==> src/rtl/sha_pkg.sv <==
// Shared sizing, constants and helper functions for the single-block SHA-256 engine.
// Read by the sha top and the sha_round datapath.
package sha_const;

   localparam int Nk = 256;
   localparam int Nl = 3;
   localparam int Nd = 1;

   typedef enum logic [1:0] {
      IDLE  = 2'd0,
      ROUND = 2'd1,
      FINAL = 2'd2
   } state_t;

   typedef logic [7:0] msg_t [0:Nl-1];

   localparam logic [31:0] K [0:63] = '{
      32'h428a2f98, 32'h71374491, 32'hb5c0fbcf, 32'he9b5dba5,
      32'h3956c25b, 32'h59f111f1, 32'h923f82a4, 32'hab1c5ed5,
      32'hd807aa98, 32'h12835b01, 32'h243185be, 32'h550c7dc3,
      32'h72be5d74, 32'h80deb1fe, 32'h9bdc06a7, 32'hc19bf174,
      32'he49b69c1, 32'hefbe4786, 32'h0fc19dc6, 32'h240ca1cc,
      32'h2de92c6f, 32'h4a7484aa, 32'h5cb0a9dc, 32'h76f988da,
      32'h983e5152, 32'ha831c66d, 32'hb00327c8, 32'hbf597fc7,
      32'hc6e00bf3, 32'hd5a79147, 32'h06ca6351, 32'h14292967,
      32'h27b70a85, 32'h2e1b2138, 32'h4d2c6dfc, 32'h53380d13,
      32'h650a7354, 32'h766a0abb, 32'h81c2c92e, 32'h92722c85,
      32'ha2bfe8a1, 32'ha81a664b, 32'hc24b8b70, 32'hc76c51a3,
      32'hd192e819, 32'hd6990624, 32'hf40e3585, 32'h106aa070,
      32'h19a4c116, 32'h1e376c08, 32'h2748774c, 32'h34b0bcb5,
      32'h391c0cb3, 32'h4ed8aa4a, 32'h5b9cca4f, 32'h682e6ff3,
      32'h748f82ee, 32'h78a5636f, 32'h84c87814, 32'h8cc70208,
      32'h90befffa, 32'ha4506ceb, 32'hbef9a3f7, 32'hc67178f2
   };

   localparam logic [31:0] IV [0:7] = '{
      32'h6a09e667, 32'hbb67ae85, 32'h3c6ef372, 32'ha54ff53a,
      32'h510e527f, 32'h9b05688c, 32'h1f83d9ab, 32'h5be0cd19
   };

   function automatic logic [31:0] rotr(input logic [31:0] x, input int n);
      return (x >> n) | (x << (32 - n));
   endfunction

   function automatic logic [31:0] big_sigma0(input logic [31:0] x);
      return rotr(x, 2) ^ rotr(x, 13) ^ rotr(x, 22);
   endfunction

   function automatic logic [31:0] big_sigma1(input logic [31:0] x);
      return rotr(x, 6) ^ rotr(x, 11) ^ rotr(x, 25);
   endfunction

   function automatic logic [31:0] small_sigma0(input logic [31:0] x);
      return rotr(x, 7) ^ rotr(x, 18) ^ (x >> 3);
   endfunction

   function automatic logic [31:0] small_sigma1(input logic [31:0] x);
      return rotr(x, 17) ^ rotr(x, 19) ^ (x >> 10);
   endfunction

   // Message bytes, the 0x80 marker, zero fill, then the 64-bit big-endian bit length.
   function automatic logic [511:0] pad_block(input msg_t d);
      logic [511:0] blk;
      logic [63:0]  len;
      blk = '0;
      len = 64'(Nl) * 64'd8;
      for (int i = 0; i < Nl; i++) begin
         blk[511 - 8*i -: 8] = d[i];
      end
      blk[511 - 8*Nl -: 8] = 8'h80;
      blk[63:0] = len;
      return blk;
   endfunction

endpackage

==> src/rtl/sha_round.sv <==
// One combinational SHA-256 compression round: working variables a..h plus Kt and Wt
// in, next a..h out.
module sha_round
   import sha_const::*;
(
   input  logic [31:0] a,
   input  logic [31:0] b,
   input  logic [31:0] c,
   input  logic [31:0] d,
   input  logic [31:0] e,
   input  logic [31:0] f,
   input  logic [31:0] g,
   input  logic [31:0] h,
   input  logic [31:0] kt,
   input  logic [31:0] wt,
   output logic [31:0] a_n,
   output logic [31:0] b_n,
   output logic [31:0] c_n,
   output logic [31:0] d_n,
   output logic [31:0] e_n,
   output logic [31:0] f_n,
   output logic [31:0] g_n,
   output logic [31:0] h_n
);

   logic [31:0] ch;
   logic [31:0] maj;
   logic [31:0] t1;
   logic [31:0] t2;

   assign ch  = (e & f) ^ (~e & g);
   assign maj = (a & b) ^ (a & c) ^ (b & c);
   assign t1  = h + big_sigma1(e) + ch + kt + wt;
   assign t2  = big_sigma0(a) + maj;

   assign a_n = t1 + t2;
   assign b_n = a;
   assign c_n = b;
   assign d_n = c;
   assign e_n = d + t1;
   assign f_n = e;
   assign g_n = f;
   assign h_n = g;

endmodule

==> src/rtl/sha.sv <==
// Single-block SHA-256 engine: IDLE -> ROUND x64 (x32 with two rounds per cycle) -> FINAL.
// Define SHA_UNROLL_EN to instantiate a second sha_round and halve the ROUND phase.
module sha
   import sha_const::*;
(
   input  logic          clk,
   input  logic          rst,
   input  msg_t          Data,
   input  logic          Enable,
   output logic [Nk-1:0] Hash,
   output logic          Ready,
   output state_t        dbg_state
);

`ifdef SHA_UNROLL_EN
   localparam logic [5:0] RND_STEP = 6'd2;
   localparam logic [5:0] RND_LAST = 6'd62;
`else
   localparam logic [5:0] RND_STEP = 6'd1;
   localparam logic [5:0] RND_LAST = 6'd63;
`endif

   state_t       state;
   logic [5:0]   rnd;
   logic [31:0]  w  [0:15];
   logic [31:0]  v  [0:7];
   logic [31:0]  r1 [0:7];
   logic [31:0]  nxt [0:7];
   logic [511:0] blk;
   logic [31:0]  nw0;

   assign blk       = pad_block(Data);
   assign dbg_state = state;

   // Next schedule word derived from the 16-word window: W[t+16] from W[t..t+15].
   assign nw0 = small_sigma1(w[14]) + w[9] + small_sigma0(w[1]) + w[0];

   sha_round u_round0 (
      .a(v[0]), .b(v[1]), .c(v[2]), .d(v[3]),
      .e(v[4]), .f(v[5]), .g(v[6]), .h(v[7]),
      .kt(K[rnd]), .wt(w[0]),
      .a_n(r1[0]), .b_n(r1[1]), .c_n(r1[2]), .d_n(r1[3]),
      .e_n(r1[4]), .f_n(r1[5]), .g_n(r1[6]), .h_n(r1[7])
   );

`ifdef SHA_UNROLL_EN
   logic [31:0] nw1;
   logic [5:0]  rnd_odd;

   assign nw1     = small_sigma1(w[15]) + w[10] + small_sigma0(w[2]) + w[1];
   assign rnd_odd = rnd + 6'd1;

   sha_round u_round1 (
      .a(r1[0]), .b(r1[1]), .c(r1[2]), .d(r1[3]),
      .e(r1[4]), .f(r1[5]), .g(r1[6]), .h(r1[7]),
      .kt(K[rnd_odd]), .wt(w[1]),
      .a_n(nxt[0]), .b_n(nxt[1]), .c_n(nxt[2]), .d_n(nxt[3]),
      .e_n(nxt[4]), .f_n(nxt[5]), .g_n(nxt[6]), .h_n(nxt[7])
   );
`else
   always_comb begin
      for (int k = 0; k < 8; k++) begin
         nxt[k] = r1[k];
      end
   end
`endif

   always_ff @(posedge clk) begin
      if (!rst) begin
         state <= IDLE;
         Ready <= 1'b0;
         Hash  <= '0;
         rnd   <= '0;
      end else begin
         Ready <= 1'b0;
         case (state)
            IDLE: begin
               if (Enable) begin
                  for (int k = 0; k < 16; k++) begin
                     w[k] <= blk[511 - 32*k -: 32];
                  end
                  for (int k = 0; k < 8; k++) begin
                     v[k] <= IV[k];
                  end
                  rnd   <= '0;
                  state <= ROUND;
               end
            end
            ROUND: begin
               for (int k = 0; k < 8; k++) begin
                  v[k] <= nxt[k];
               end
`ifdef SHA_UNROLL_EN
               for (int k = 0; k < 14; k++) begin
                  w[k] <= w[k+2];
               end
               w[14] <= nw0;
               w[15] <= nw1;
`else
               for (int k = 0; k < 15; k++) begin
                  w[k] <= w[k+1];
               end
               w[15] <= nw0;
`endif
               rnd <= rnd + RND_STEP;
               if (rnd == RND_LAST) begin
                  state <= FINAL;
               end
            end
            FINAL: begin
               for (int k = 0; k < 8; k++) begin
                  Hash[255 - 32*k -: 32] <= IV[k] + v[k];
               end
               Ready <= 1'b1;
               state <= IDLE;
            end
            default: state <= IDLE;
         endcase
      end
   end

endmodule

==> config.mk <==
export PLATFORM = ihp-sg13g2
export DESIGN_NAME = sha
export DESIGN_NICKNAME = d
export VERILOG_FILES = /design/src/rtl/sha_pkg.sv /design/src/rtl/sha_round.sv /design/src/rtl/sha.sv
export SDC_FILE = /design/constraint.sdc
export NUM_CORES = 2
export LEC_CHECK = 0
export BUFFER_PORTS_ARGS = -buffer_cell sg13g2_buf_4
export CAP_MARGIN = 0
export CORE_MARGIN = 20
export CORE_UTILIZATION = 66
export CTS_BUF_LIST = sg13g2_buf_16
export CTS_CLUSTER_DIAMETER = 30
export DETAILED_ROUTE_END_ITERATION = 7
export MAX_ROUTING_LAYER = Metal4
export PLACE_DENSITY = 0.87
export SLEW_MARGIN = 30
export SYNTH_ARGS = -nofsm -noshare
export SYNTH_HDL_FRONTEND = slang
export SYNTH_SLANG_ARGS = --single-unit
==> constraint.sdc <==
create_clock -name clk -period 7.95 [get_ports clk]
set_input_delay 0.3975 -clock clk [delete_from_list [all_inputs] [get_ports clk]]
set_output_delay 0.3975 -clock clk [all_outputs]
set_load 0.01 [all_outputs]
==> ihp-sg13g2_excerpts/config.mk <==
# Some lines of ihp-sg13g2/config.mk
# A value set with ?= is a default, which the design's own settings replace.
export DONT_USE_CELLS += \
sg13g2_lgcp_1 \
sg13g2_sighold \
sg13g2_slgcp_1 \
sg13g2_dfrbp_2
export CORE_MARGIN ?= 17.5
export PLACE_DENSITY ?= 0.65
export MIN_ROUTING_LAYER    ?= Metal2
export MAX_ROUTING_LAYER    ?= Metal5
==> ihp-sg13g2_excerpts/tech.lef <==
# Some lines of ihp-sg13g2/lef/sg13g2_tech.lef
LAYER Metal2
  TYPE ROUTING ;
  DIRECTION VERTICAL ;
  PITCH 0.48 ;
  WIDTH 0.20 ;
END Metal2
LAYER Metal3
  TYPE ROUTING ;
  DIRECTION HORIZONTAL ;
  PITCH 0.42 ;
  WIDTH 0.20 ;
END Metal3
LAYER Metal4
  TYPE ROUTING ;
  DIRECTION VERTICAL ;
  PITCH 0.48 ;
  WIDTH 0.20 ;
END Metal4
LAYER Metal5
  TYPE ROUTING ;
  DIRECTION HORIZONTAL ;
  PITCH 0.42 ;
  WIDTH 0.20 ;
END Metal5
# Some lines of ihp-sg13g2/lef/sg13g2_stdcell.lef
SITE CoreSite
  CLASS CORE ;
  SIZE 0.48 BY 3.78 ;
END CoreSite
==> ihp-sg13g2_excerpts/setRC.tcl <==
# Some lines of ihp-sg13g2/setRC.tcl
# Resistance in kohm and capacitance in pF, per um of wire. Final timing uses extracted values instead.
set_layer_rc -layer Metal2 -resistance 2.53519E-03 -capacitance 1.69121E-04
set_layer_rc -layer Metal3 -resistance 1.54329E-03 -capacitance 1.82832E-04
set_layer_rc -layer Metal4 -resistance 6.31424E-04 -capacitance 1.66454E-04
set_layer_rc -layer Metal5 -resistance 6.84051E-04 -capacitance 8.57431E-05
set_wire_rc -signal -resistance 2.07259E-03 -capacitance 1.73072E-04
set_wire_rc -clock -resistance 2.48603E-03 -capacitance 1.44812E-04
==> ihp-sg13g2_excerpts/cells.lib <==
/* An excerpt, not the whole library; the values are those that the flow read. Cells: for some kinds
   of gate, the type with the most total area after synthesis. Some cells of the worst setup path
   after layout are included. Some of that path's arcs have their delay table, in full. Further
   tables are examples, with their first few index points only. Other cells, attributes and tables
   are omitted. */
/* ihp-sg13g2/lib/sg13g2_stdcell_typ_1p20V_25C.lib */
library (sg13g2_stdcell_typ_1p20V_25C) {
  delay_model : table_lookup;
  capacitive_load_unit (1,pf);
  leakage_power_unit : "1pW";
  time_unit : "1ns";
  voltage_unit : "1V";
  nom_temperature : 25;
  nom_voltage : 1.2;
  operating_conditions (sg13g2_stdcell_typ_1p20V_25C) {
    process : 1;
    temperature : 25;
    voltage : 1.2;
  }
  lu_table_template (TIMING_DELAY_7x7ds1) {
    variable_1 : input_net_transition;
    variable_2 : total_output_net_capacitance;
  }
  power_lut_template (passive_POWER_7x1ds1) {
    variable_1 : input_transition_time;
  }
  cell (sg13g2_a22oi_1) {
    area : 10.8486;
    cell_leakage_power : 138.865;
    pin (Y) {
      direction : "output";
      function : "!((A1*A2)+(B1*B2))";
      max_capacitance : 0.3;
    }
    pin (A1) {
      direction : "input";
      capacitance : 0.00310361;
      rise_capacitance : 0.00308057;
      fall_capacitance : 0.00312665;
    }
    pin (A2) {
      direction : "input";
      capacitance : 0.00309569;
      rise_capacitance : 0.00314706;
      fall_capacitance : 0.00304433;
    }
    pin (B1) {
      direction : "input";
      capacitance : 0.00303787;
      rise_capacitance : 0.00317505;
      fall_capacitance : 0.0029007;
    }
    pin (B2) {
      direction : "input";
      capacitance : 0.00301539;
      rise_capacitance : 0.00307879;
      fall_capacitance : 0.002952;
    }
  }
  cell (sg13g2_and3_1) {
    area : 12.7008;
    pin (X) {
      direction : "output";
      function : "(A*B*C)";
      max_capacitance : 0.3;
      timing () {
        related_pin : "B";
        timing_sense : positive_unate;
        timing_type : combinational;
        cell_fall (TIMING_DELAY_7x7ds1) {
          index_1 ("0.0186, 0.0966, 0.174, 0.3294, 0.6408, 1.263, 2.5074");
          index_2 ("0.001, 0.0234, 0.039, 0.0648, 0.108, 0.18, 0.3");
          values ( \
            "0.0656577, 0.1233, 0.158554, 0.216025, 0.312122, 0.472035, 0.738394", \
            "0.102498, 0.161188, 0.196473, 0.254147, 0.350312, 0.510173, 0.776378", \
            "0.126763, 0.187159, 0.222501, 0.280332, 0.376346, 0.536444, 0.802641", \
            "0.161503, 0.22569, 0.261164, 0.319097, 0.415339, 0.575236, 0.841622", \
            "0.20901, 0.28044, 0.316142, 0.374215, 0.47055, 0.62985, 0.896479", \
            "0.266823, 0.351106, 0.388785, 0.446504, 0.542639, 0.702145, 0.968107", \
            "0.333945, 0.437544, 0.479415, 0.539161, 0.636429, 0.795597, 1.06211" \
          );
        }
      }
    }
    pin (A) {
      direction : "input";
      capacitance : 0.00253572;
      rise_capacitance : 0.0025286;
      fall_capacitance : 0.00254283;
    }
    pin (B) {
      direction : "input";
      capacitance : 0.00251441;
      rise_capacitance : 0.00255653;
      fall_capacitance : 0.00247229;
    }
    pin (C) {
      direction : "input";
      capacitance : 0.00252248;
      rise_capacitance : 0.00257661;
      fall_capacitance : 0.00246835;
    }
  }
  cell (sg13g2_buf_1) {
    area : 7.2576;
    cell_leakage_power : 110.317;
    pin (X) {
      direction : "output";
      function : "A";
      max_capacitance : 0.3;
    }
    pin (A) {
      direction : "input";
      capacitance : 0.00226339;
      rise_capacitance : 0.00229273;
      fall_capacitance : 0.00223405;
    }
  }
  cell (sg13g2_dfrbpq_1) {
    area : 48.9888;
    cell_leakage_power : 510.516;
    pin (Q) {
      direction : "output";
      function : "IQ";
      max_capacitance : 0.3;
    }
    pin (CLK) {
      direction : "input";
      capacitance : 0.00276968;
      rise_capacitance : 0.00296935;
      fall_capacitance : 0.00253673;
      internal_power () {
        rise_power (passive_POWER_7x1ds1) {
          index_1 ("0.0186, 0.0966");
          values ( \
            "0.0110468, 0.0106605" \
          );
        }
      }
    }
    pin (D) {
      direction : "input";
      capacitance : 0.00141962;
      rise_capacitance : 0.00140953;
      fall_capacitance : 0.00142972;
    }
    pin (RESET_B) {
      direction : "input";
      capacitance : 0.00508666;
      rise_capacitance : 0.00509659;
      fall_capacitance : 0.00507838;
    }
    ff (IQ,IQN) {
      clear : "RESET_B'";
      clocked_on : "CLK";
      next_state : "D";
    }
  }
  cell (sg13g2_o21ai_1) {
    area : 9.072;
    pin (Y) {
      direction : "output";
      function : "!((A1+A2)*B1)";
      max_capacitance : 0.3;
      timing () {
        related_pin : "A1";
        timing_sense : negative_unate;
        timing_type : combinational;
        cell_rise (TIMING_DELAY_7x7ds1) {
          index_1 ("0.0186, 0.0966, 0.174, 0.3294, 0.6408, 1.263, 2.5074");
          index_2 ("0.001, 0.0234, 0.039, 0.0648, 0.108, 0.18, 0.3");
          values ( \
            "0.0668415, 0.223627, 0.330984, 0.508018, 0.804765, 1.29807, 2.12143", \
            "0.0953483, 0.256032, 0.363672, 0.540956, 0.837477, 1.33134, 2.15476", \
            "0.113884, 0.283765, 0.391799, 0.569293, 0.86581, 1.36012, 2.18272", \
            "0.14018, 0.334521, 0.447091, 0.626565, 0.923634, 1.41808, 2.24234", \
            "0.177062, 0.419033, 0.545726, 0.737104, 1.04045, 1.5361, 2.35958", \
            "0.230108, 0.545586, 0.69841, 0.92049, 1.25197, 1.76604, 2.59242", \
            "0.311662, 0.729801, 0.929623, 1.20332, 1.59581, 2.17108, 3.04503" \
          );
        }
      }
    }
    pin (A1) {
      direction : "input";
      capacitance : 0.00337155;
      rise_capacitance : 0.00346418;
      fall_capacitance : 0.00327892;
    }
    pin (A2) {
      direction : "input";
      capacitance : 0.0033406;
      rise_capacitance : 0.00352754;
      fall_capacitance : 0.00315366;
    }
    pin (B1) {
      direction : "input";
      capacitance : 0.00320963;
      rise_capacitance : 0.00329962;
      fall_capacitance : 0.00311964;
    }
  }
  cell (sg13g2_or3_1) {
    area : 12.7008;
    pin (X) {
      direction : "output";
      function : "(A+B+C)";
      max_capacitance : 0.3;
      timing () {
        related_pin : "A";
        timing_sense : positive_unate;
        timing_type : combinational;
        cell_rise (TIMING_DELAY_7x7ds1) {
          index_1 ("0.0186, 0.0966, 0.174, 0.3294, 0.6408, 1.263, 2.5074");
          index_2 ("0.001, 0.0234, 0.039, 0.0648, 0.108, 0.18, 0.3");
          values ( \
            "0.0645564, 0.132197, 0.175907, 0.247575, 0.367481, 0.566365, 0.897842", \
            "0.105442, 0.173477, 0.217147, 0.288899, 0.408647, 0.608101, 0.939378", \
            "0.133239, 0.202366, 0.245998, 0.317735, 0.437532, 0.636829, 0.968314", \
            "0.174046, 0.245745, 0.289029, 0.360503, 0.480099, 0.67908, 1.01067", \
            "0.231771, 0.310101, 0.353214, 0.424589, 0.543907, 0.742666, 1.07424", \
            "0.308918, 0.400592, 0.444142, 0.51498, 0.633435, 0.831727, 1.16281", \
            "0.411124, 0.523262, 0.569597, 0.641246, 0.760746, 0.959053, 1.28954" \
          );
        }
      }
    }
    pin (A) {
      direction : "input";
      capacitance : 0.00259423;
      rise_capacitance : 0.00260481;
      fall_capacitance : 0.00258366;
    }
    pin (B) {
      direction : "input";
      capacitance : 0.00252763;
      rise_capacitance : 0.00256438;
      fall_capacitance : 0.00249088;
    }
    pin (C) {
      direction : "input";
      capacitance : 0.00240308;
      rise_capacitance : 0.00249939;
      fall_capacitance : 0.00230678;
    }
  }
  cell (sg13g2_xnor2_1) {
    area : 14.5152;
    cell_leakage_power : 194.767;
    pin (Y) {
      direction : "output";
      function : "!(A^B)";
      max_capacitance : 0.3;
    }
    pin (A) {
      direction : "input";
      capacitance : 0.00562179;
      rise_capacitance : 0.00565498;
      fall_capacitance : 0.0055886;
    }
    pin (B) {
      direction : "input";
      capacitance : 0.00508831;
      rise_capacitance : 0.00510961;
      fall_capacitance : 0.00506701;
    }
  }
}
# Cells and area after synthesis, for the excerpt's cell types
# cell count area_um2
set synth_cells_by_type {}
lappend synth_cells_by_type {dfrbpq_1 1033 50605.4}
lappend synth_cells_by_type {xnor2_1 781 11336.4}
lappend synth_cells_by_type {a22oi_1 806 8744.0}
lappend synth_cells_by_type {buf_1 797 5784.3}
lappend synth_cells_by_type {o21ai_1 556 5044.0}
lappend synth_cells_by_type {or3_1 34 431.8}
lappend synth_cells_by_type {and3_1 33 419.1}
lappend synth_cells_by_type {{other types (35)} 4161 36344.2}
lappend synth_cells_by_type {{all cells} 8201 118709.3}

# Cell delays on the worst setup path of the routed design
# With extracted wires. A load is pins plus wire; the timer also models wire resistance, so a delay can differ from the table's value at that load.
dict set report layout_path_start {
  path_kind {register to register}
  launch_clock_arrival_ns 0.4271
}
# cell arc edge_in_out input_wire_delay_ns in_slew_ns output_load_pF arc_delay_ns
set layout_path_arcs {}
lappend layout_path_arcs {dfrbpq_1 {CLK -> Q} {rise -> rise} 0.0000 0.0197 0.0305 0.2418}
lappend layout_path_arcs {buf_1 {A -> X} {rise -> rise} 0.0003 0.1294 0.0225 0.1554}
lappend layout_path_arcs {buf_1 {A -> X} {rise -> rise} 0.0001 0.0994 0.0276 0.1616}
lappend layout_path_arcs {buf_1 {A -> X} {rise -> rise} 0.0003 0.1187 0.0390 0.1986}
lappend layout_path_arcs {nor2_1 {B -> Y} {rise -> fall} 0.0008 0.1644 0.0405 0.1963}
lappend layout_path_arcs {o21ai_1 {A2 -> Y} {fall -> rise} 0.0005 0.1572 0.0091 0.1673}
lappend layout_path_arcs {a21oi_1 {A1 -> Y} {rise -> fall} 0.0001 0.1367 0.0101 0.1259}
lappend layout_path_arcs {o21ai_1 {A1 -> Y} {fall -> rise} 0.0001 0.0923 0.0217 0.2416}
lappend layout_path_arcs {a21oi_1 {A2 -> Y} {rise -> fall} 0.0006 0.2412 0.0086 0.1462}
lappend layout_path_arcs {or3_1 {A -> X} {fall -> fall} 0.0001 0.1376 0.0204 0.2352}
lappend layout_path_arcs {a221oi_1 {B2 -> Y} {fall -> rise} 0.0002 0.0896 0.0242 0.3415}
lappend layout_path_arcs {a21oi_2 {B1 -> Y} {rise -> fall} 0.0006 0.3550 0.0062 0.0806}
lappend layout_path_arcs {{(+15 left out)} n/a n/a n/a n/a n/a n/a}
lappend layout_path_arcs {o21ai_1 {A1 -> Y} {rise -> fall} 0.0004 0.3812 0.0172 0.2252}
lappend layout_path_arcs {and3_1 {B -> X} {fall -> fall} 0.0002 0.1625 0.0137 0.1571}
lappend layout_path_arcs {o21ai_1 {A2 -> Y} {fall -> rise} 0.0002 0.0582 0.0193 0.2050}
lappend layout_path_arcs {a221oi_1 {A1 -> Y} {rise -> fall} 0.0003 0.2189 0.0038 0.1383}
lappend layout_path_arcs {a221oi_1 {B2 -> Y} {fall -> rise} 0.0000 0.1057 0.0260 0.3637}
lappend layout_path_arcs {nor4_1 {C -> Y} {rise -> fall} 0.0003 0.3772 0.0050 0.1264}
lappend layout_path_arcs {or4_1 {A -> X} {fall -> fall} 0.0000 0.1002 0.0188 0.2824}
lappend layout_path_arcs {buf_1 {A -> X} {fall -> fall} 0.0003 0.0956 0.0309 0.1584}
lappend layout_path_arcs {o21ai_1 {A1 -> Y} {fall -> rise} 0.0002 0.1018 0.0065 0.1361}
lappend layout_path_arcs {and3_1 {B -> X} {rise -> rise} 0.0001 0.1279 0.0115 0.1750}
lappend layout_path_arcs {and4_1 {B -> X} {rise -> rise} 0.0002 0.0642 0.0067 0.1660}
lappend layout_path_arcs {or3_1 {A -> X} {rise -> rise} 0.0001 0.0537 0.0030 0.0889}
dict set report layout_path_end {
  arrival_ns 7.8467
  t_required_ns 8.2732
  setup_slack_ns 0.4265
}

==> flow_summary_export.csv <==
group,metric,value,unit
placement,post-dp-hpwl,229000,um
sta,max_clock_freq,0.133,GHz
detailed_routing,detailroute.via_count,69400,
clock_tree,h_tree_depth_reported_by_cts,6,
worst_setup_path,crit_top_cell,"sg13g2_o21ai_1",
clock_tree,cts.clk_slew.worst_paths,0.02,ns
worst_setup_path,worst_path_largest_cell_delay,0.36,ns
worst_setup_path,worstSetupStartpointType,"register",
layout,final_design_area_no_fill,0.145,mm2
global_route,global_route_wire_length_before_repair,519000,um
clock_tree,ctsLongestPathBuffers,4,
clock_tree,cts-buffers-inserted,356,
global_route,initial_antenna_violation_count,0,
clock_tree,cts_setup_buffers,0,
sta,max_slew.worst_pin.slew,1.03,ns
worst_setup_path,maximum_fanout_count_along_the_critical_path,8,
clock_tree,cts_root_cell,"sg13g2_buf_16",
global_route,grt_busiest_layer,"Metal2",
synthesis,yosysSeqAreaShare,0.426,
layout,diodes,0,
sta,period_needed,7.52,ns
synthesis,mappedNetlistArea,0.119,mm2
detailed_routing,first_pass_iters,5,
floorplanning,die_x,464,um
detailed_routing,drt_iter0_drcs,8366,
floorplanning,initial_core_util,0.668,
detailed_routing,total_wirelength_of_the_detailed_routed_design,356000,um
sta,period_share,0.946,
worst_setup_path,cp.required,8.27,ns
global_route,global_route.usage.metal4,0.0459,
detailed_routing,drc,0,
synthesis,synth.avg_cell_area,14.5,um2
clock_tree,post_cts_hold_buffer_count,0,
layout,nFillCells,5736,
worst_setup_path,cp.arrival,7.85,ns
placement,port-buffer-count,285,
sta,timing_hold_violations_final,0,
worst_setup_path,timing.critical_path.to_type,"register",
synthesis,most_used_flip_flop_cell_after_synthesis,"sg13g2_dfrbpq_1",
run,max_cap_violations,0,
layout,most-common-layout-cells,"sg13g2_dfrbpq_1, sg13g2_tiehi, sg13g2_inv_1",
synthesis,postSynthRegisterBits,1033,
global_route,via_count_of_the_first_global_routing_pass,62900,
layout,num-nets-final,9442,
synthesis,yosysWarningCount,1,
status,failed_checks,"fanout limit",
sta,max_fanout_violation_count,1,
worst_setup_path,critical-path-slowest-cell,"sg13g2_a221oi_1",
placement,postPlaceCellArea,0.125,mm2
sta,setup_total_negative_slack,0,ns
layout,final_core_util,0.817,
layout,final-seq-area,0.0506,mm2
synthesis,netlist_instances,8201,
global_route,gr-usage-metal3,0.275,
floorplanning,num_tap_cells,0,
global_route,grt_start_max_net_pins,17,
status,run_status,"finished, violations left",
sta,setup_viol_count_final,0,
detailed_routing,wire_per_inst,36.9,um
clock_tree,insertion_delay,0.45,ns
layout,multiInputGateArea,0.0544,mm2
detailed_routing,final_antenna_net_count,0,
clock_tree,cts.repair.resized,0,
floorplanning,coreArea,0.178,mm2
detailed_routing,avgViaCountPerCell,7.20,
floorplanning,floorplan.die_area,0.215,mm2
floorplanning,die_h,464,um
global_route,global_route.usage.total,0.284,
layout,growth_of_design_area_from_synthesis_to_finish,22.3,%
layout,fraction_of_final_layout_cells_with_drive_strength_greater_than_1,0.0873,
sta,finalClockSkew,0.0243,ns
sta,setup_repair_after_global_routing_missed_its_margin,"false",
placement,globalplace.congestion,0.723,
clock_tree,clock-sinks,1033,
sta,final-max-slew-violation-count,0,
worst_setup_path,worst-setup-path-type,"reg -> reg",
global_route,metal2_usage,0.533,
hold_path,worstHoldPathType,"in -> reg",
sta,holdWs,0.155,ns
floorplanning,core.rowCount,111,
clock_tree,tritoncts,"built",
synthesis,ys_types,42,
floorplanning,io_pins,286,
sta,max_slew_margin,0.589,
global_route,remaining_global_route_overflow,0,
-- final timing paths --
check            from       end  slack [ns]  cells after the start
max            rnd[4]  v[0][31]        0.43                     38
min               rst  Hash[92]        0.15                      3
max reg2reg    rnd[4]  v[0][31]        0.43                     38
min reg2reg  Hash[81]  Hash[81]        0.29                      2
-- state kept, by name, indices dropped and copies added (netlist names) --
register   count
w            512
Hash         256
v            256
rnd            6
dbg_state      2
Ready          1
-- critical path: cells and delay by family, from the launching register on --
kind	cells	cell delay, ns
AO/OA/AOI/OAI	19	3.96
buffers and inverters	6	1.00
multiplexers	1	0.12
AND/OR/NAND/NOR	10	1.61
XOR/XNOR	2	0.51
flip-flops	1	0.24
-- synth_stat cells (84+ instances only) --
master | number | area share
sg13g2_xor2_1 | 146 | 0.018
sg13g2_a22oi_1 | 806 | 0.074
sg13g2_or2_1 | 84 | 0.0064
sg13g2_nand3_1 | 134 | 0.010
sg13g2_nor2_1 | 595 | 0.036
sg13g2_a21o_1 | 120 | 0.013
sg13g2_nand2b_1 | 130 | 0.0099
sg13g2_buf_1 | 797 | 0.049
sg13g2_xnor2_1 | 781 | 0.095
sg13g2_inv_1 | 906 | 0.042
sg13g2_buf_2 | 89 | 0.0068
sg13g2_o21ai_1 | 556 | 0.042
sg13g2_nor3_1 | 143 | 0.011
sg13g2_and2_1 | 148 | 0.011
sg13g2_dfrbpq_1 | 1033 | 0.43
sg13g2_a21oi_1 | 567 | 0.043
sg13g2_nand2_1 | 600 | 0.037
sg13g2_nor2b_1 | 84 | 0.0064
-- per-layer routing --
layer / wire [um] / vias up
Metal4: 58100 / 0
Metal3: 136000 / 7226
Metal5: 0 / -
Metal2: 162000 / 32800
Metal1: - / 29500
-- final cells by class --
cell class / count / share of cell area
repair buffers: 813 / 0.0549
clock inverters: 184 / 0.00962
multi-input cells: 5269 / 0.374
inverters: 909 / 0.0341
flip-flops and latches: 1033 / 0.348
tie cells: 1033 / 0.0516
clock buffers: 407 / 0.127
-- metrics by stage --
step,std cells,worst slack [ns]
floorplan,9233,2.50
global placement,9050,1.10
detailed placement,9050,0.760
CTS,9641,0.550
global route,9648,0.0395
finish,9648,0.427
-- kinds of logic (layout without fill, tap and decap cells) --
kind of cell | count (synthesis) | after routing | share of synthesized area
and+or+nand+nor | 2146 | 2146 | 0.153
AOI/OAI and AO/OA | 2145 | 2145 | 0.184
buffers and inverters | 1898 | 2313 | 0.116
DFF | 1033 | 1033 | 0.426
xor gates and xnor gates | 927 | 927 | 0.113
muxes | 51 | 51 | 0.00781
other | 1 | 1033 | 0.0000611
Power is not shown: default switching activity piles up to over one toggle a cycle in this logic, so the estimate is an artifact.
